The PDK used here is IHP SG13G2 with a modified .lib file: the timing, capacitance and power values were changed, while the .lef, .gds and wire RC files are unchanged. All results below are for the modified .lib, and differ from what the original PDK gives.

$ cat config.mk
export PLATFORM = ihp-sg13g2
export DESIGN_NAME = csel_adder_pipe
export DESIGN_NICKNAME = d
export VERILOG_FILES = /design/src/rtl/csel_pkg.sv /design/src/rtl/csel_block.sv /design/src/rtl/csel_adder_pipe.sv
export SDC_FILE = /design/constraint.sdc
export NUM_CORES = 1
export LEC_CHECK = 0
export BUFFER_PORTS_ARGS = -buffer_cell sg13g2_buf_2
export CAP_MARGIN = 40
export CELL_PAD_IN_SITES_DETAIL_PLACEMENT = 0
export CELL_PAD_IN_SITES_GLOBAL_PLACEMENT = 1
export CORE_UTILIZATION = 47
export CTS_BUF_LIST = sg13g2_buf_4 sg13g2_buf_8
export DETAILED_ROUTE_END_ITERATION = 10
export LIB_FILES = /design/modified/sg13g2_stdcell_typ_1p20V_25C.lib
export PLACE_DENSITY_LB_ADDON = 0.1
export SLEW_MARGIN = 20
export SYNTH_ARGS = -nofsm -noshare
export SYNTH_HDL_FRONTEND = slang
export SYNTH_SLANG_ARGS = --single-unit
$ cat constraint.sdc
create_clock -name clk -period 2.32 [get_ports clk]
set_clock_uncertainty 0.1 [all_clocks]
set_input_delay 0 -clock clk [delete_from_list [all_inputs] [get_ports clk]]
set_output_delay 0 -clock clk [all_outputs]
set_load 0.01 [all_outputs]
$ cat src/rtl/csel_pkg.sv
// Shared definitions for the pipelined carry-select adder/subtractor.
// Holds the op encoding, the default geometry and the geometry helpers.
package csel_pkg;

  typedef enum logic {
    OP_ADD = 1'b0,
    OP_SUB = 1'b1
  } op_t;

  localparam int CSEL_WIDTH = 32;
  localparam int CSEL_BLK_W = 8;

  function automatic int num_blk(input int width, input int blk_w);
    return width / blk_w;
  endfunction

  // A legal geometry needs whole blocks and at least two of them.
  function automatic bit cfg_ok(input int width, input int blk_w);
    return (blk_w > 0) && ((width % blk_w) == 0) && ((width / blk_w) >= 2);
  endfunction

endpackage

$ cat src/rtl/csel_block.sv
// One carry-select block: the block sum and carry-out for both carry-in hypotheses.
module csel_block #(
  parameter int BLK_W = 8
) (
  input  logic [BLK_W-1:0] a,
  input  logic [BLK_W-1:0] b,
  output logic [BLK_W-1:0] s0,
  output logic             co0,
  output logic [BLK_W-1:0] s1,
  output logic             co1
);

  assign {co0, s0} = {1'b0, a} + {1'b0, b};
  assign {co1, s1} = {1'b0, a} + {1'b0, b} + {{BLK_W{1'b0}}, 1'b1};

endmodule

$ cat src/rtl/csel_adder_pipe.sv
// Two-stage pipelined carry-select adder/subtractor with valid/ready on both sides.
// Stage 1 precomputes both carry hypotheses per block; stage 2 resolves the block carry chain.
module csel_adder_pipe
  import csel_pkg::*;
#(
  parameter int WIDTH = CSEL_WIDTH,
  parameter int BLK_W = CSEL_BLK_W
) (
  input  logic             clk,
  input  logic             rst_n,
  input  logic             in_valid,
  output logic             in_ready,
  input  logic [WIDTH-1:0] a,
  input  logic [WIDTH-1:0] b,
  input  logic             cin,
  input  logic             op,
  output logic             out_valid,
  input  logic             out_ready,
  output logic [WIDTH-1:0] sum,
  output logic             cout,
  output logic             ovf
);

  localparam int NUM_BLK = num_blk(WIDTH, BLK_W);

  if (!cfg_ok(WIDTH, BLK_W)) begin : g_cfg_err
    $error("csel_adder_pipe: WIDTH must be a multiple of BLK_W with at least two blocks");
  end

  logic [WIDTH-1:0]     bb_s;
  logic                 c0_s;
  logic [BLK_W-1:0]     lo_sum_s;
  logic                 lo_co_s;
  logic [WIDTH-1:BLK_W] s0_s;
  logic [WIDTH-1:BLK_W] s1_s;
  logic [NUM_BLK-1:1]   co0_s;
  logic [NUM_BLK-1:1]   co1_s;

  logic                 v1_r;
  logic [BLK_W-1:0]     lo_sum_r;
  logic                 lo_co_r;
  logic [WIDTH-1:BLK_W] s0_r;
  logic [WIDTH-1:BLK_W] s1_r;
  logic [NUM_BLK-1:1]   co0_r;
  logic [NUM_BLK-1:1]   co1_r;
  logic                 a_msb_r;
  logic                 bb_msb_r;

  logic [WIDTH-1:0]     sel_sum_s;
  logic                 sel_cout_s;
  logic                 ovf_s;
  logic                 adv2_s;
  logic                 in_xfer_s;
  logic                 out_xfer_s;

  // Operand preparation: subtraction is a + ~b + 1
  always_comb begin
    if (op_t'(op) == OP_SUB) begin
      bb_s = ~b;
      c0_s = 1'b1;
    end else begin
      bb_s = b;
      c0_s = cin;
    end
  end

  assign {lo_co_s, lo_sum_s} = {1'b0, a[BLK_W-1:0]} + {1'b0, bb_s[BLK_W-1:0]}
                             + {{BLK_W{1'b0}}, c0_s};

  for (genvar k = 1; k < NUM_BLK; k++) begin : g_blk
    csel_block #(.BLK_W(BLK_W)) u_blk (
      .a   (a[k*BLK_W +: BLK_W]),
      .b   (bb_s[k*BLK_W +: BLK_W]),
      .s0  (s0_s[k*BLK_W +: BLK_W]),
      .co0 (co0_s[k]),
      .s1  (s1_s[k*BLK_W +: BLK_W]),
      .co1 (co1_s[k])
    );
  end

  assign adv2_s     = v1_r && (!out_valid || out_ready);
  assign in_ready   = !v1_r || adv2_s;
  assign in_xfer_s  = in_valid && in_ready;
  assign out_xfer_s = out_valid && out_ready;

  // Stage 1: capture per-block hypotheses on an input transfer; v1 tracks occupancy
  always_ff @(posedge clk or negedge rst_n) begin
    if (!rst_n) begin
      v1_r     <= 1'b0;
      lo_sum_r <= '0;
      lo_co_r  <= 1'b0;
      s0_r     <= '0;
      s1_r     <= '0;
      co0_r    <= '0;
      co1_r    <= '0;
      a_msb_r  <= 1'b0;
      bb_msb_r <= 1'b0;
    end else begin
      if (in_xfer_s) begin
        v1_r     <= 1'b1;
        lo_sum_r <= lo_sum_s;
        lo_co_r  <= lo_co_s;
        s0_r     <= s0_s;
        s1_r     <= s1_s;
        co0_r    <= co0_s;
        co1_r    <= co1_s;
        a_msb_r  <= a[WIDTH-1];
        bb_msb_r <= bb_s[WIDTH-1];
      end else if (adv2_s) begin
        v1_r <= 1'b0;
      end
    end
  end

  // Stage 2 select chain: each block's whole sum follows the carry entering it
  always_comb begin
    logic carry;
    sel_sum_s              = '0;
    sel_sum_s[BLK_W-1:0]   = lo_sum_r;
    carry                  = lo_co_r;
    for (int k = 1; k < NUM_BLK; k++) begin
      if (carry) begin
        sel_sum_s[k*BLK_W +: BLK_W] = s1_r[k*BLK_W +: BLK_W];
        carry                       = co1_r[k];
      end else begin
        sel_sum_s[k*BLK_W +: BLK_W] = s0_r[k*BLK_W +: BLK_W];
        carry                       = co0_r[k];
      end
    end
    sel_cout_s = carry;
  end

  assign ovf_s = (a_msb_r == bb_msb_r) && (sel_sum_s[WIDTH-1] != a_msb_r);

  // Stage 2 output registers: load on advance, hold while the consumer stalls
  always_ff @(posedge clk or negedge rst_n) begin
    if (!rst_n) begin
      out_valid <= 1'b0;
      sum       <= '0;
      cout      <= 1'b0;
      ovf       <= 1'b0;
    end else begin
      if (adv2_s) begin
        out_valid <= 1'b1;
        sum       <= sel_sum_s;
        cout      <= sel_cout_s;
        ovf       <= ovf_s;
      end else if (out_xfer_s) begin
        out_valid <= 1'b0;
      end
    end
  end

endmodule

$ cat ihp-sg13g2_excerpts/config.mk
# From ihp-sg13g2/config.mk (excerpt)
# The design's config.mk overrides what is set with ?=.
export DONT_USE_CELLS += \
sg13g2_lgcp_1 \
sg13g2_sighold \
sg13g2_slgcp_1 \
sg13g2_dfrbp_2
export MIN_ROUTING_LAYER    ?= Metal2
export MAX_ROUTING_LAYER    ?= Metal5
$ cat ihp-sg13g2_excerpts/tech.lef
# From ihp-sg13g2/lef/sg13g2_tech.lef (excerpt)
LAYER Metal2
  TYPE ROUTING ;
  DIRECTION VERTICAL ;
  PITCH 0.48 ;
  WIDTH 0.20 ;
END Metal2
LAYER Metal3
  TYPE ROUTING ;
  DIRECTION HORIZONTAL ;
  PITCH 0.42 ;
  WIDTH 0.20 ;
END Metal3
LAYER Metal4
  TYPE ROUTING ;
  DIRECTION VERTICAL ;
  PITCH 0.48 ;
  WIDTH 0.20 ;
END Metal4
LAYER Metal5
  TYPE ROUTING ;
  DIRECTION HORIZONTAL ;
  PITCH 0.42 ;
  WIDTH 0.20 ;
END Metal5
# From ihp-sg13g2/lef/sg13g2_stdcell.lef (excerpt)
SITE CoreSite
  CLASS CORE ;
  SIZE 0.48 BY 3.78 ;
END CoreSite
$ cat ihp-sg13g2_excerpts/setRC.tcl
# From ihp-sg13g2/setRC.tcl (excerpt)
# Resistance in kohm and capacitance in pF, per um of wire. Final timing uses extracted values instead.
set_layer_rc -layer Metal2 -resistance 2.53519E-03 -capacitance 1.69121E-04
set_layer_rc -layer Metal3 -resistance 1.54329E-03 -capacitance 1.82832E-04
set_layer_rc -layer Metal4 -resistance 6.31424E-04 -capacitance 1.66454E-04
set_layer_rc -layer Metal5 -resistance 6.84051E-04 -capacitance 8.57431E-05
set_wire_rc -signal -resistance 2.07259E-03 -capacitance 1.73072E-04
set_wire_rc -clock -resistance 2.48603E-03 -capacitance 1.44812E-04
$ cat ihp-sg13g2_excerpts/modified/cells.lib
/* Modified .lib (not the original IHP SG13G2 values) */
/* An excerpt, not the whole library; the values are the modified ones that the flow read. Cells:
   for some kinds of gate, the type with the most instances after synthesis of the first run. It
   also covers part of the worst setup path after layout of the first run. Delay tables are given
   for some arcs of that path, cut to the rows and columns near its slews and loads. Where several
   tables fit an arc's edges, the slowest sets its delay; tables that set no delay on this path are
   left out. The other tables are samples, cut to their first index points. Everything else is left
   out. */
/* /design/modified/sg13g2_stdcell_typ_1p20V_25C.lib (modified) */
library (sg13g2_stdcell_typ_1p20V_25C) {
  delay_model : table_lookup;
  capacitive_load_unit (1,pf);
  leakage_power_unit : "1pW";
  time_unit : "1ns";
  voltage_unit : "1V";
  nom_voltage : 1.2;
  power_lut_template (POWER_7x7ds1) {
    variable_1 : input_transition_time;
    variable_2 : total_output_net_capacitance;
  }
  lu_table_template (TIMING_DELAY_7x7ds1) {
    variable_1 : input_net_transition;
    variable_2 : total_output_net_capacitance;
  }
  power_lut_template (passive_POWER_7x1ds1) {
    variable_1 : input_transition_time;
  }
  cell (sg13g2_a21oi_1) {
    area : 9.072;
    cell_leakage_power : 77.8444;
    pin (Y) {
      direction : "output";
      function : "!((A1*A2)+B1)";
      max_capacitance : 0.3;
    }
    pin (A1) {
      direction : "input";
      capacitance : 0.00283308;
    }
    pin (A2) {
      direction : "input";
      capacitance : 0.00286652;
    }
    pin (B1) {
      direction : "input";
      capacitance : 0.00270559;
    }
  }
  cell (sg13g2_a221oi_1) {
    area : 14.5152;
    pin (Y) {
      direction : "output";
      function : "!((A1*A2)+(B1*B2)+C1)";
      max_capacitance : 0.3;
      timing () {
        related_pin : "C1";
        timing_sense : negative_unate;
        timing_type : combinational;
        when : "(!A1 * !A2 * B1 * !B2)";
        cell_fall (TIMING_DELAY_7x7ds1) {
          index_1 ("0.0186, 0.0966");
          index_2 ("0.001, 0.0234, 0.039");
          values ( \
            "0.0201329, 0.0613273, 0.0890608", \
            "0.040197, 0.0985936, 0.128549" \
          );
        }
      }
    }
    pin (A1) {
      direction : "input";
      capacitance : 0.00278856;
    }
    pin (A2) {
      direction : "input";
      capacitance : 0.00282232;
    }
    pin (B1) {
      direction : "input";
      capacitance : 0.00274906;
    }
    pin (B2) {
      direction : "input";
      capacitance : 0.00283935;
    }
    pin (C1) {
      direction : "input";
      capacitance : 0.00268455;
    }
  }
  cell (sg13g2_and2_1) {
    area : 9.072;
    cell_leakage_power : 81.1899;
    pin (X) {
      direction : "output";
      function : "(A*B)";
      max_capacitance : 0.3;
      timing () {
        related_pin : "A";
        timing_sense : positive_unate;
        timing_type : combinational;
        cell_rise (TIMING_DELAY_7x7ds1) {
          index_1 ("0.0186, 0.0966");
          index_2 ("0.001, 0.0234");
          values ( \
            "0.0696124, 0.141836", \
            "0.103412, 0.176657" \
          );
        }
      }
    }
    pin (A) {
      direction : "input";
      capacitance : 0.00266969;
    }
    pin (B) {
      direction : "input";
      capacitance : 0.00266293;
    }
  }
  cell (sg13g2_buf_1) {
    area : 7.2576;
    cell_leakage_power : 79.4282;
    pin (X) {
      direction : "output";
      function : "A";
      max_capacitance : 0.3;
      timing () {
        related_pin : "A";
        timing_sense : positive_unate;
        timing_type : combinational;
        cell_rise (TIMING_DELAY_7x7ds1) {
          index_1 ("0.0186, 0.0966, 0.174, 0.3294");
          index_2 ("0.0234, 0.039");
          values ( \
            "0.0910989, 0.125524", \
            "0.11789, 0.152371", \
            "0.134915, 0.169331", \
            "0.160136, 0.194487" \
          );
        }
      }
    }
    pin (A) {
      direction : "input";
      capacitance : 0.00248973;
    }
  }
  cell (sg13g2_dfrbpq_1) {
    area : 48.9888;
    cell_leakage_power : 290.994;
    pin (Q) {
      direction : "output";
      function : "IQ";
      max_capacitance : 0.3;
      timing () {
        related_pin : "CLK";
        timing_sense : non_unate;
        timing_type : rising_edge;
        cell_rise (TIMING_DELAY_7x7ds1) {
          index_1 ("0.0186, 0.0966");
          index_2 ("0.001, 0.0234, 0.039");
          values ( \
            "0.132865, 0.188323, 0.225141", \
            "0.164801, 0.220747, 0.257664" \
          );
        }
      }
    }
    pin (CLK) {
      direction : "input";
      capacitance : 0.00301895;
      internal_power () {
        rise_power (passive_POWER_7x1ds1) {
          index_1 ("0.0186, 0.0966");
          values ( \
            "0.019111, 0.0184427" \
          );
        }
      }
    }
    pin (D) {
      direction : "input";
      capacitance : 0.00154739;
    }
    pin (RESET_B) {
      direction : "input";
      capacitance : 0.00554446;
    }
    ff (IQ,IQN) {
      clear : "RESET_B'";
      clocked_on : "CLK";
      next_state : "D";
    }
  }
  cell (sg13g2_inv_1) {
    area : 5.4432;
    cell_leakage_power : 37.1719;
    pin (Y) {
      direction : "output";
      function : "!(A)";
      max_capacitance : 0.3;
      timing () {
        related_pin : "A";
        timing_sense : negative_unate;
        timing_type : combinational;
        cell_rise (TIMING_DELAY_7x7ds1) {
          index_1 ("0.0186, 0.0966, 0.174");
          index_2 ("0.001, 0.0234");
          values ( \
            "0.0164518, 0.0679175", \
            "0.0318667, 0.101903", \
            "0.0395674, 0.128824" \
          );
        }
      }
    }
    pin (A) {
      direction : "input";
      capacitance : 0.00278143;
    }
  }
  cell (sg13g2_mux2_1) {
    area : 18.144;
    cell_leakage_power : 160.12;
    pin (X) {
      direction : "output";
      function : "(!S*A0)+(S*A1)";
      max_capacitance : 0.3;
      timing () {
        related_pin : "A0";
        timing_sense : positive_unate;
        timing_type : combinational;
        cell_rise (TIMING_DELAY_7x7ds1) {
          index_1 ("0.0186, 0.0966, 0.174");
          index_2 ("0.001, 0.0234, 0.039");
          values ( \
            "0.0855388, 0.162, 0.210062", \
            "0.12399, 0.200812, 0.248977", \
            "0.150155, 0.227944, 0.276265" \
          );
        }
      }
      internal_power () {
        related_pin : "S";
        rise_power (POWER_7x7ds1) {
          index_1 ("0.0186, 0.0966, 0.174");
          index_2 ("0.001, 0.0234");
          values ( \
            "0.00971214, 0.0101194", \
            "0.00961441, 0.010001", \
            "0.00958103, 0.00989186" \
          );
        }
      }
    }
    pin (A0) {
      direction : "input";
      capacitance : 0.00272494;
    }
    pin (A1) {
      direction : "input";
      capacitance : 0.00282692;
    }
    pin (S) {
      direction : "input";
      capacitance : 0.0049493;
    }
  }
  cell (sg13g2_nand2_1) {
    area : 7.2576;
    cell_leakage_power : 70.6837;
    pin (Y) {
      direction : "output";
      function : "!(A*B)";
      max_capacitance : 0.3;
    }
    pin (A) {
      direction : "input";
      capacitance : 0.00236646;
    }
    pin (B) {
      direction : "input";
      capacitance : 0.00244206;
    }
  }
  cell (sg13g2_nand2b_1) {
    area : 9.072;
    pin (Y) {
      direction : "output";
      function : "!(!A_N*B)";
      max_capacitance : 0.3;
      timing () {
        related_pin : "B";
        timing_sense : negative_unate;
        timing_type : combinational;
        cell_rise (TIMING_DELAY_7x7ds1) {
          index_1 ("0.0966, 0.174");
          index_2 ("0.001, 0.0234");
          values ( \
            "0.0523392, 0.133828", \
            "0.0661732, 0.168479" \
          );
        }
      }
    }
    pin (A_N) {
      direction : "input";
      capacitance : 0.00183859;
    }
    pin (B) {
      direction : "input";
      capacitance : 0.0024808;
    }
  }
  cell (sg13g2_nor2_1) {
    area : 7.2576;
    cell_leakage_power : 87.0697;
    pin (Y) {
      direction : "output";
      function : "!(A+B)";
      max_capacitance : 0.3;
    }
    pin (A) {
      direction : "input";
      capacitance : 0.00228051;
    }
    pin (B) {
      direction : "input";
      capacitance : 0.00218929;
    }
  }
  cell (sg13g2_nor4_1) {
    area : 10.8864;
    pin (Y) {
      direction : "output";
      function : "!(A+B+C+D)";
      max_capacitance : 0.3;
      timing () {
        related_pin : "C";
        timing_sense : negative_unate;
        timing_type : combinational;
        cell_rise (TIMING_DELAY_7x7ds1) {
          index_1 ("0.0186, 0.0966");
          index_2 ("0.001, 0.0234, 0.039");
          values ( \
            "0.0859156, 0.320802, 0.482117", \
            "0.106978, 0.343541, 0.505414" \
          );
        }
      }
    }
    pin (A) {
      direction : "input";
      capacitance : 0.00224006;
    }
    pin (B) {
      direction : "input";
      capacitance : 0.00225225;
    }
    pin (C) {
      direction : "input";
      capacitance : 0.00222925;
    }
    pin (D) {
      direction : "input";
      capacitance : 0.00212444;
    }
  }
  cell (sg13g2_o21ai_1) {
    area : 9.072;
    cell_leakage_power : 124.107;
    pin (Y) {
      direction : "output";
      function : "!((A1+A2)*B1)";
      max_capacitance : 0.3;
      timing () {
        related_pin : "A1";
        timing_sense : negative_unate;
        timing_type : combinational;
        cell_rise (TIMING_DELAY_7x7ds1) {
          index_1 ("0.0186, 0.0966");
          index_2 ("0.001, 0.0234, 0.039");
          values ( \
            "0.0621626, 0.207973, 0.307815", \
            "0.0886739, 0.23811, 0.338215" \
          );
        }
      }
    }
    pin (A1) {
      direction : "input";
      capacitance : 0.00333783;
    }
    pin (A2) {
      direction : "input";
      capacitance : 0.00330719;
    }
    pin (B1) {
      direction : "input";
      capacitance : 0.00317753;
    }
  }
  cell (sg13g2_or2_1) {
    area : 9.072;
    cell_leakage_power : 76.9797;
    pin (X) {
      direction : "output";
      function : "(A+B)";
      max_capacitance : 0.3;
      timing () {
        related_pin : "A";
        timing_sense : positive_unate;
        timing_type : combinational;
        cell_rise (TIMING_DELAY_7x7ds1) {
          index_1 ("0.0186, 0.0966, 0.174");
          index_2 ("0.001, 0.0234, 0.039");
          values ( \
            "0.0732767, 0.159043, 0.215506", \
            "0.12159, 0.208036, 0.264568", \
            "0.152746, 0.240323, 0.296802" \
          );
        }
      }
    }
    pin (A) {
      direction : "input";
      capacitance : 0.00254281;
    }
    pin (B) {
      direction : "input";
      capacitance : 0.00236603;
    }
  }
  cell (sg13g2_xnor2_1) {
    area : 14.5152;
    cell_leakage_power : 206.453;
    pin (Y) {
      direction : "output";
      function : "!(A^B)";
      max_capacitance : 0.3;
      timing () {
        related_pin : "A";
        timing_sense : non_unate;
        timing_type : combinational;
        cell_fall (TIMING_DELAY_7x7ds1) {
          index_1 ("0.0966, 0.174");
          index_2 ("0.001, 0.0234");
          values ( \
            "0.109562, 0.256357", \
            "0.136237, 0.301618" \
          );
        }
      }
      internal_power () {
        related_pin : "B";
        rise_power (POWER_7x7ds1) {
          index_1 ("0.0186, 0.0966, 0.174");
          index_2 ("0.001, 0.0234, 0.039");
          values ( \
            "0.0137616, 0.0137044, 0.0133922", \
            "0.0131782, 0.013451, 0.0133847", \
            "0.0131879, 0.0134751, 0.0133799" \
          );
        }
      }
    }
    pin (A) {
      direction : "input";
      capacitance : 0.00635262;
    }
    pin (B) {
      direction : "input";
      capacitance : 0.00574979;
    }
  }
}
# results with the modified .lib
Word level (Yosys, flattened, before mapping)
Index checks and enable logic that the tools add are counted.
- register bits after elaboration: 101
- input port bits: 70
- output and inout bits: 36
- word-level logic and storage cells: 46
- add/sub/neg operators: 8
- eq/ne operators: 2
- muxes and demuxes: 12
- bitwise logic cells: 1
- reductions and logical operators: 10
- operators by type and width (cell ; number):
    $add 8x8->9 ; 4
    $mux 32 ; 1
    $not 32->32 ; 1
    $add 9x1->9 const B ; 3
    $mux 8 ; 3
    $add 9x1->9 ; 1
    $mux 1 ; 8
    $logic_and 1x1->1 ; 4
    $reduce_bool 2->1 ; 2
    $logic_not 1->1 ; 2
    $logic_or 1x1->1 ; 2
    $eq 1x1->1 ; 1
    $ne 1x1->1 ; 1

Depth between registers and ports, before layout
Gate-level depths: netlist of the first run.
- depth in word-level cells: 6
- gate-level depth with buffers: 14
- mapped depth without buffers: 10

Cells and area by module
A second synthesis of the first run with hierarchy kept.
- cells, all modules: 747
- area total of the unflattened synthesis: 12382.8 sq um
- modules (own cells, without submodules) (module ; times used ; cells an instance ; area an instance (sq um) ; seq. area each (sq um)):
    csel_adder_pipe ; 1 ; 420 ; 8997.5 ; 4947.9
    csel_block ; 3 ; 109 ; 1128.4 ; 0.0

Least setup slack after synthesis of the first run
OpenSTA, ideal clock, no wires.
- kind: input -> register
- start: in op
- end: reg s1_r[22] (netlist name)
- setup time: 0.102 ns
- arrival time: 1.572 ns
- path slack: 0.546 ns
- cell stages on the path: 13
- buffers on the path: 3
- cell sequence: buf_16 xor2_1 nor2_1 and3_1 buf_4 nor4_1 or4_1 buf_2 or2_1 a22oi_1 xor2_1 xnor2_1 mux2_1
- cells in the longest elaborated chain, start to end: 3
- ends and longest elaborated chain (what ; line ; source):
    start: declaration ; csel_adder_pipe.sv:16 ; input logic op,
    $mux 32 ; csel_adder_pipe.sv:58 ; if (op_t'(op) == OP_SUB) begin
    $add 8x8->9 ; csel_block.sv:14 ; assign {co1, s1} = {1'b0, a} + {1'b0, b} + {{BLK_W{1'b0}}, 1'b1};
    $add 9x1->9 ; csel_block.sv:14 ;
    end signal: assignment ; csel_adder_pipe.sv:104 ; s1_r <= s1_s;
    end: declaration ; csel_adder_pipe.sv:43 ; logic [WIDTH-1:BLK_W] s1_r;
No other way between the ends.
A chain may end at the register's enable or synchronous reset.

Worst setup path in the final report of the first run
- start: in op
- end: reg lo_co_r
- cells in the longest elaborated chain, start to end: 3
- elaborated cells between the ends (all ways): 4
- those cells by class: 2 x add/sub; 2 x mux
- ends and longest elaborated chain (what ; line ; source):
    $mux 32 ; csel_adder_pipe.sv:58 ;
    $add 8x8->9 ; csel_adder_pipe.sv:67 ; assign {lo_co_s, lo_sum_s} = {1'b0, a[BLK_W-1:0]} + {1'b0, bb_s[BLK_W-1:0]}
    $add 9x1->9 (*) ; csel_adder_pipe.sv:68 ; + {{BLK_W{1'b0}}, c0_s};
    end signal: assignment ; csel_adder_pipe.sv:102 ; lo_co_r <= lo_co_s;
    end: declaration ; csel_adder_pipe.sv:41 ; logic lo_co_r;
Every way passes the cells marked *; elsewhere a longest branch is shown, timed or not.

Cells and area after synthesis of the first run, for the excerpt's cell types
- cells by type (library cell ; number ; area of all instances (sq um)):
    nand2_1 ; 108 ; 783.8
    dfrbpq_1 ; 101 ; 4947.9
    o21ai_1 ; 98 ; 889.1
    xnor2_1 ; 68 ; 987.0
    mux2_1 ; 66 ; 1197.5
    buf_1 ; 56 ; 406.4
    nor2_1 ; 45 ; 326.6
    a21oi_1 ; 39 ; 353.8
    nand2b_1 ; 32 ; 290.3
    inv_1 ; 22 ; 119.8
    nor4_1 ; 18 ; 196.0
    a221oi_1 ; 17 ; 246.8
    and2_1 ; 11 ; 99.8
    or2_1 ; 11 ; 99.8
    other types (18) ; 185 ; 2106.0
    all cells ; 877 ; 13050.4

Cell delays on the worst setup path of the routed design of the first run
Extracted parasitics: loads include the wires, and delays are computed at the effective capacitance, not at the whole load.
- kind: input -> register
- input arrival: 0.0000 ns
- arc by arc (library cell ; arc ; edges ; input wire delay (ns) ; slew at the input (ns) ; fanout ; output load (pF) ; cell delay (ns)):
    buf_2 ; A -> X ; rise -> rise ; 0.0000 ; 0.0001 ; 6 ; 0.0329 ; 0.0754
    buf_1 ; A -> X ; rise -> rise ; 0.0006 ; 0.0598 ; 8 ; 0.0359 ; 0.1325
    buf_1 ; A -> X ; rise -> rise ; 0.0008 ; 0.1199 ; 8 ; 0.0331 ; 0.1438
    buf_1 ; A -> X ; rise -> rise ; 0.0010 ; 0.1112 ; 8 ; 0.0304 ; 0.1364
    buf_1 ; A -> X ; rise -> rise ; 0.0001 ; 0.1027 ; 8 ; 0.0325 ; 0.1391
    buf_1 ; A -> X ; rise -> rise ; 0.0006 ; 0.1094 ; 6 ; 0.0353 ; 0.1466
    xnor2_1 ; A -> Y ; rise -> fall ; 0.0004 ; 0.1181 ; 2 ; 0.0080 ; 0.1641
    nand2b_1 ; B -> Y ; fall -> rise ; 0.0001 ; 0.1015 ; 1 ; 0.0038 ; 0.0635
    a221oi_1 ; C1 -> Y ; rise -> fall ; 0.0000 ; 0.0457 ; 1 ; 0.0036 ; 0.0326
    nor4_1 ; C -> Y ; fall -> rise ; 0.0000 ; 0.0704 ; 1 ; 0.0096 ; 0.1903
    buf_1 ; A -> X ; rise -> rise ; 0.0002 ; 0.1884 ; 7 ; 0.0315 ; 0.1550
    o21ai_1 ; A2 -> Y ; rise -> fall ; 0.0004 ; 0.1066 ; 1 ; 0.0047 ; 0.0765
    a221oi_1 ; A1 -> Y ; fall -> rise ; 0.0000 ; 0.0467 ; 2 ; 0.0094 ; 0.1541
    a21oi_1 ; A2 -> Y ; rise -> fall ; 0.0001 ; 0.1440 ; 1 ; 0.0034 ; 0.0767
    dlygate4sd3_1 ; A -> X ; fall -> fall ; 0.0000 ; 0.0440 ; 1 ; 0.0040 ; 0.3030
    o21ai_1 ; A1 -> Y ; fall -> rise ; 0.0000 ; 0.0314 ; 1 ; 0.0022 ; 0.0742
- arrival time: 2.0682 ns
- data required time: 2.2954 ns
- path slack: 0.2273 ns

# results with the modified .lib
==> out/metrics.yaml, run 1 <==
status:
  outcome: "finished, violations left"
  violations: "fanout limit"
placed_design:
  dpl.cell_count: 985
  io_buffers: 105
  dp_slack_ns: 0.09205
  dp_hpwl_um: 20560
  gp_congestion: 0.5231
  postPlaceCellArea_um2: 13950
sta:
  drv_fanout: 1
  rsz0062_at_grt: "no"
  fin_crit_ns: 2.093
  max_freq_ghz: 0.4778
  finalMaxSlewViolations: 0
  worstMarginPinSlew_ns: 0.4170
  fin_crit_sh: 0.9020
  hold_viol: 0
  setup_viol: 0
  setup_slack_ns: 0.2273
  slew_headroom: 0.8337
  fin_setup_tns_ns: 0
logic_synthesis:
  syn_avg_cell_area_um2: 14.88
  ys_seq_elements: 101
  synth_flop_cell: "dfrbpq_1"
  netlist_instances: 877
  synth_top_area_cell: "dfrbpq_1"
  synth_top_area_share: 0.3791
  syn_area_um2: 13050
  ys_seq_area_frac: 0.3791
  synth_warnings: 1
  synthTopCellsByArea: "dfrbpq_1, mux2_1, xnor2_1"
  synth_fp_nets: 947
  synth.most_common_cell: "nand2_1"
  ys_types: 32
  ys_top_cells_by_count: "nand2_1, dfrbpq_1, o21ai_1"
clock_tree:
  cts_buffer_depth: 2
  clkTransAtPathRegs_ns: 0.03
  clk_latency_ns: 0.18
  root_buffer: "buf_8"
  numCtsBuffers: 17
  cts_tree: "done"
  ctsHtreeMaxLevel: 4
  clock-sinks: 101
floorplanning:
  start_util: 0.4835
  die_x_um: 201.6
  ioPinCount: 106
  dieArea_um2: 40660
  fp-row-count: 43
  core_um2: 26990
  die_y_um: 201.6
  tap_cells: 0
worst_setup_path:
  cp-end-kind: "flip-flop"
  arrival_ns: 2.07
  r2r_start: "lo_co_r"
  crit_path_start: "op"
  endpoint: "lo_co_r"
  worst-setup-path-type: "input port to flip-flop"
  required_ns: 2.30
  ff2ff_setup_slack_ns: 0.81
  crit_fanout: 8
  start_kind: "input port"
  ff2ff_path_depth: 7
  rr_endpoint: "ovf"
drt:
  wl_metal3_um: 12480
  drtIter0Drc: 244
  wl_per_cell_um: 24.39
  drc: 0
  vias: 6249
  wl_um: 24920
  firstDrtPassIters: 5
  metal4_wirelength_um: 366
  antenna_left: 0
  wl_metal2_um: 12050
  routed_via_density: 6.114
grt:
  grt_overflow: 0
  grt_max_degree: 17
  grt_usage: 0.08096
  antenna_found_initial: 0
  grt_pass1_wl_um: 39570
  grt_pass1_vias: 6458
power:
  power_density_nw_per_um2: 591.9
  peakVddDrop_uv: 10170
  power_leakage_nw: 762.6
  finalPower_mw: 8.609
worst_hold_path:
  hold_path.class: "input port to asynchronous set/reset pin"
finish:
  antennaDiodeCount: 0
  syn2layout_area_growth_pct: 11.44
  fin_cells: 1022
  stdcell_area_um2: 14540
  nets: 1083
  drive_gt1_frac: 0.1223
run:
  maxCapViolations: 0
## registers in the layout, summed over array words and instances (netlist names)
register and cells:
s0_r 24, out_valid 1, lo_sum_r 8, s1_r 24
lo_co_r 1, a_msb_r 1, ovf 1, co1_r 3
cout 1, sum 32, v1_r 1, co0_r 3
bb_msb_r 1
## placed cells by master, fill, tap and decap left out, types with 8 or more instances in the layout
master	instances
xor2_1	28
mux2_1	66
nor2b_1	29
buf_2	105
nor2_1	45
nor4_1	18
a21oi_1	39
nand2b_1	32
nand2_1	108
inv_1	33
or2_1	11
a22oi_1	14
nor3_1	20
and2_1	11
xnor2_1	68
a221oi_1	17
dlygate4sd3_1	8
buf_1	78
a21o_1	17
nand3_1	30
o21ai_1	98
buf_8	17
dfrbpq_1	101
nand4_1	10
## how the worst min path moves through the flow
stage	startpoint	endpoint	slack (ns)
after floorplan	rst_n	a_msb_r	-0.02
after global placement	in_valid	v1_r	0.05
after detailed placement	in_valid	v1_r	0.06
after CTS	cin	lo_sum_r[0]	0.04
after global routing	cin	lo_sum_r[0]	0.05
final	rst_n	s1_r[31]	0.05
## per-layer routing
metal,up-vias,part of all wire,global-route usage
Metal1,3371,-,-
Metal4,7,0.015,0.001736
Metal3,96,0.50,0.1461
Metal2,2775,0.48,0.1788
Metal5,-,0.00080,0
## what timing repair did
action	4_1_cts	5_1_grt
hold buffers	8	0
setup buffers	0	1
endpoints found under the setup margin	0	1
hold endpoints to repair	10	0
resized for setup	0	0
## through the flow
stage,utilization,hold WS [ns]
floorplan,-,-0.01754
global placement,0.5166,0.05446
detailed placement,0.5166,0.05573
CTS,0.5385,0.04301
global route,0.5388,0.04764
finish,0.5388,0.04992
## layout make-up
type | instances | area [um2]
Sequential cell | 101 | 4948
Multi-Input combinational cell | 680 | 7366
Inverter | 22 | 119.8
Clock inverter | 11 | 59.88
Clock buffer | 17 | 401.0
Timing Repair Buffer | 191 | 1649
Fill cell | 1562 | 12450
## where the power goes
part | switching [mW] | total [mW] | internal, mW
Combinational | 0.695 | 1.71 | 1.02
Sequential | 0.173 | 5.47 | 5.30
Clock | 0.442 | 1.43 | 0.986
## cells by family after synthesis
family	count (synthesis)	synth area share
simple gates	332	0.2206
compound gates	185	0.1423
flops	101	0.3791
xor+xnor	96	0.1068
buf+inv	96	0.05645
mux	67	0.09468
## critical path: stages
cell           delay [ns]
buf_2                0.08
buf_1                0.13
buf_1                0.14
buf_1                0.14
buf_1                0.14
buf_1                0.15
xnor2_1              0.16
nand2b_1             0.06
a221oi_1             0.03
nor4_1               0.19
buf_1                0.16
o21ai_1              0.08
a221oi_1             0.15
a21oi_1              0.08
dlygate4sd3_1        0.30
o21ai_1              0.07
Power figures use the tool's default switching activity.
==> inputs of run 2 (changes only) <==
- CTS_BUF_LIST: sg13g2_buf_4 sg13g2_buf_8 -> unset
- CTS_CLUSTER_DIAMETER: unset -> 50
# results with the modified .lib
==> out/metrics.yaml, run 2 (synthesized netlist as in run 1, its figures left out) <==
finish:
  drive_gt1_frac: 0.1335
  stdcell_area_um2: 14990
  reg_top3: "sum x32, s0_r x24, s1_r x24"
  layout_commonest_cell: "buf_2"
  largest_reg_flops: 32
  nets: 1087
  antennaDiodeCount: 0
  regMostFlops: "sum"
  final_cell_mix: "buf_2, nand2_1, dfrbpq_1"
  syn2layout_area_growth_pct: 14.86
placed_design:
  io_buffers: 105
  dp_hpwl_um: 20560
  gp_congestion: 0.5231
  postPlaceCellArea_um2: 13950
  dp_slack_ns: 0.09205
drt:
  vias: 6252
  drtIter0Drc: 296
  wl_per_cell_um: 24.48
  routed_via_density: 6.094
  firstDrtPassIters: 4
  antenna_left: 0
  drc: 0
  wl_um: 25110
sta:
  fin_crit_ns: 2.051
  setup_viol: 0
  finalMaxSlewViolations: 0
  fin_crit_sh: 0.8839
  hold_viol: 0
  slew_headroom: 0.8337
  max_freq_ghz: 0.4877
  fin_setup_tns_ns: 0
  worstMarginPinSlew_ns: 0.4171
  holdWs_ns: 0.01485
  rsz0062_at_grt: "no"
  drv_fanout: 1
  setup_slack_ns: 0.2694
grt:
  grt_pass1_vias: 6479
  antenna_found_initial: 0
  grt_overflow: 0
  grt_pass1_wl_um: 39880
  grt_usage: 0.08186
  grt_max_degree: 17
floorplanning:
  tap_cells: 0
  die_x_um: 201.6
  core_um2: 26990
  dieArea_um2: 40660
  ioPinCount: 106
  fp-row-count: 43
  start_util: 0.4835
  die_y_um: 201.6
clock_tree:
  ctsHtreeMaxLevel: 4
  clkTransAtPathRegs_ns: 0.02
  clk_latency_ns: 0.24
  cts_buffer_depth: 2
  cts_resized: 0
  clock-sinks: 101
  cts_tree: "done"
  numCtsBuffers: 17
  root_buffer: "buf_8"
worst_setup_path:
  slowest_delay_ns: 0.30
  crit_family: "buffers and inverters"
  path_cells: "buf_2 > buf_1 > buf_1 > buf_1 > buf_1 > buf_1 > xnor2_1 > nand2b_1 > a221oi_1 > nor4_1 > buf_1 > o21ai_1 > a221oi_1 > buf_2 > a21oi_1 > dlygate4sd3_1 > o21ai_1"
  required_ns: 2.35
  crit_fanout: 8
  worst_path_most_repeated_cell: "buf_1"
  worst-setup-path-type: "input port to flip-flop"
  ff2ff_setup_slack_ns: 0.80
  cp-end-kind: "flip-flop"
  arrival_ns: 2.08
  cp_num_buf_inv: 9
  start_kind: "input port"
  cp_slowest_cell: "dlygate4sd3_1"
worst_hold_path:
  hold_path.class: "input port to flip-flop"
power:
  peakVddDrop_uv: 12720
  finalPower_mw: 9.763
  power_density_nw_per_um2: 651.3
  power_leakage_nw: 746.2
status:
  violations: "fanout limit"
  outcome: "finished, violations left"
run:
  maxCapViolations: 0
[run 2: cell type report]
type                       instances  area, um2
clock buffer                      28      849.1
inverter                          22      119.8
sequential                       101       4948
timing repair buffer             195       1707
fill                            1527      12000
multi-input combinational        680       7366
[run 2: repair_timing]
item / CTS / global route
endpoints found under the hold margin: 18 / 0
setup buffers: 0 / 2
hold buffers: 11 / 0
endpoints found under the setup margin: 0 / 1
[run 2: routing by layer]
layer	GRT usage	wire length [um]
Metal4	0.0003256	407
Metal3	0.1470	12600
Metal2	0.1832	12110
Metal5	0	0
[run 2: stage by stage]
stage,utilization,std cells
2_1_floorplan,-,877
3_3_place_gp,0.5166,985
3_5_place_dp,0.5166,985
4_1_cts,0.5547,1024
5_1_grt,0.5553,1026
6_report,0.5553,1026
[run 2: worst reg2reg max path: stages, from the launching register on]
cell and delay, ns:
dfrbpq_1 0.20, mux2_1 0.25, mux2_1 0.25, buf_1 0.18
mux2_1 0.24, nor2_1 0.06, a22oi_1 0.06, o21ai_1 0.07
[run 2: path summary, 6_finish.rpt]
check                               from          end  cells after the start
worst max-delay path                  op      lo_co_r                     17
worst min-delay path                b[0]  lo_sum_r[1]                      4
worst max register to register   lo_co_r          ovf                      7
worst min register to register  s1_r[23]     s1_r[23]                      2
max in group asynchronous          rst_n     s0_r[17]                      5
min in group asynchronous          rst_n  lo_sum_r[6]                      3
[run 2: report_power, final]
group	total (mW)	internal, mW	switching, mW
sequential	5.47	5.30	0.174
combinational	1.72	1.02	0.700
clock	2.57	2.02	0.542
==> inputs of run 3 (changes only) <==
- RECOVER_POWER: unset -> 100
# results with the modified .lib
==> out/metrics.yaml, run 3 (synthesized netlist as in run 1, its figures left out) <==
finish:
  largest_reg_flops: 32
  nets: 1087
  final_cell_mix: "buf_1, nand2_1, dfrbpq_1"
  antennaDiodeCount: 0
  fin_cells: 1026
  regMostFlops: "sum"
  syn2layout_area_growth_pct: 14.22
  layout_commonest_cell: "buf_1"
  drive_gt1_frac: 0.09454
  reg_top3: "sum x32, s0_r x24, s1_r x24"
clock_tree:
  cts_resized: 0
  root_buffer: "buf_8"
  cts_tree: "done"
  clk_latency_ns: 0.24
  clkTransAtPathRegs_ns: 0.02
  cts_buffer_depth: 2
  ctsHtreeMaxLevel: 4
  clock-sinks: 101
  numCtsBuffers: 17
sta:
  fin_crit_sh: 0.8927
  fin_setup_tns_ns: 0
  drv_fanout: 1
  hold_viol: 0
  rsz0062_at_grt: "no"
  worstMarginPinSlew_ns: 0.3986
  setup_viol: 0
  fin_crit_ns: 2.071
  finalMaxSlewViolations: 0
  slew_headroom: 0.8410
  max_freq_ghz: 0.4829
  holdWs_ns: 0.01335
drt:
  drc: 0
  metal4_wirelength_um: 369
  vias: 6268
  antenna_left: 0
  wl_per_cell_um: 24.41
  wl_metal2_um: 12140
  firstDrtPassIters: 4
  routed_via_density: 6.109
  wl_um: 25050
  drtIter0Drc: 282
  wl_metal3_um: 12540
worst_setup_path:
  required_ns: 2.35
  worst-setup-path-type: "input port to flip-flop"
  rr_endpoint: "ovf"
  ff2ff_setup_slack_ns: 0.81
  arrival_ns: 2.10
  start_kind: "input port"
  r2r_start: "lo_co_r"
  crit_fanout: 8
  ff2ff_path_depth: 7
  cp-end-kind: "flip-flop"
grt:
  grt_overflow: 0
  grt_pass1_vias: 6479
  grt_usage: 0.08186
  antenna_found_initial: 0
  grt_pass1_wl_um: 39880
  grt_max_degree: 17
run:
  maxCapViolations: 0
worst_hold_path:
  holdPathStages: 4
  whs_endpoint: "lo_sum_r[1]"
  hp-start: "b[0]"
  hold_path.class: "input port to flip-flop"
status:
  violations: "fanout limit"
  outcome: "finished, violations left"
placed_design:
  dp_hpwl_um: 20560
  dpl.cell_count: 985
  io_buffers: 105
  gp_congestion: 0.5231
floorplanning:
  die_x_um: 201.6
  start_util: 0.4835
  tap_cells: 0
  core_um2: 26990
  fp-row-count: 43
  ioPinCount: 106
  die_y_um: 201.6
  dieArea_um2: 40660
power:
  power_leakage_nw: 748.4
  power_density_nw_per_um2: 648.5
  peakVddDrop_uv: 12730
run 3: critical path: stages:
cell,delay [ns]
buf_2,0.08
buf_1,0.14
buf_1,0.15
buf_1,0.14
buf_1,0.14
buf_1,0.15
xnor2_1,0.16
nand2b_1,0.06
a221oi_1,0.03
nor4_1,0.19
buf_1,0.16
o21ai_1,0.08
a221oi_1,0.11
buf_1,0.09
a21oi_1,0.05
dlygate4sd3_1,0.30
o21ai_1,0.07
run 3: worst max path at each step:
stage,from,end,slack [ns]
after floorplan,op,s1_r[22],0.55
after global placement,op,s1_r[15],0.18
after detailed placement,op,s1_r[15],0.09
after CTS,op,lo_co_r,0.19
after global routing,op,lo_co_r,0.06
final,op,lo_co_r,0.25
run 3: layout make-up:
cell class	count	area (um2)
fillers	1534	12090
inverters	22	119.8
clock buffers	28	849.1
repair buffers	195	1638
flip-flops and latches	101	4948
multi-input cells	680	7352
run 3: metal layers:
layer   up-vias  share of wire  GRT usage
Metal5        -              0          0
Metal2     2793           0.48     0.1832
Metal1     3377              -          -
Metal3       98           0.50     0.1470
Metal4        0          0.015  0.0003256
run 3: timing repair:
| action | 4_1_cts | 5_1_grt |
|---|---|---|
| hold buffers | 11 | 0 |
| hold endpoints to repair | 18 | 0 |
| setup buffers | 0 | 2 |
| setup endpoints to repair | 0 | 1 |
run 3: power breakdown:
group	internal, mW	switching, mW
registers	5.30	0.168
logic	0.934	0.697
clock network	2.02	0.543
run 3: per-stage QoR:
step	util	setup WS [ns]	cell area, um2	power [mW]
2_1_floorplan	-	0.5462	13050	6.581
3_3_place_gp	0.5166	0.1762	13950	7.178
3_5_place_dp	0.5166	0.09205	13950	7.224
4_1_cts	0.5547	0.1910	14970	9.823
5_1_grt	0.5522	0.06422	14910	9.967
6_report	0.5522	0.2490	14910	9.667
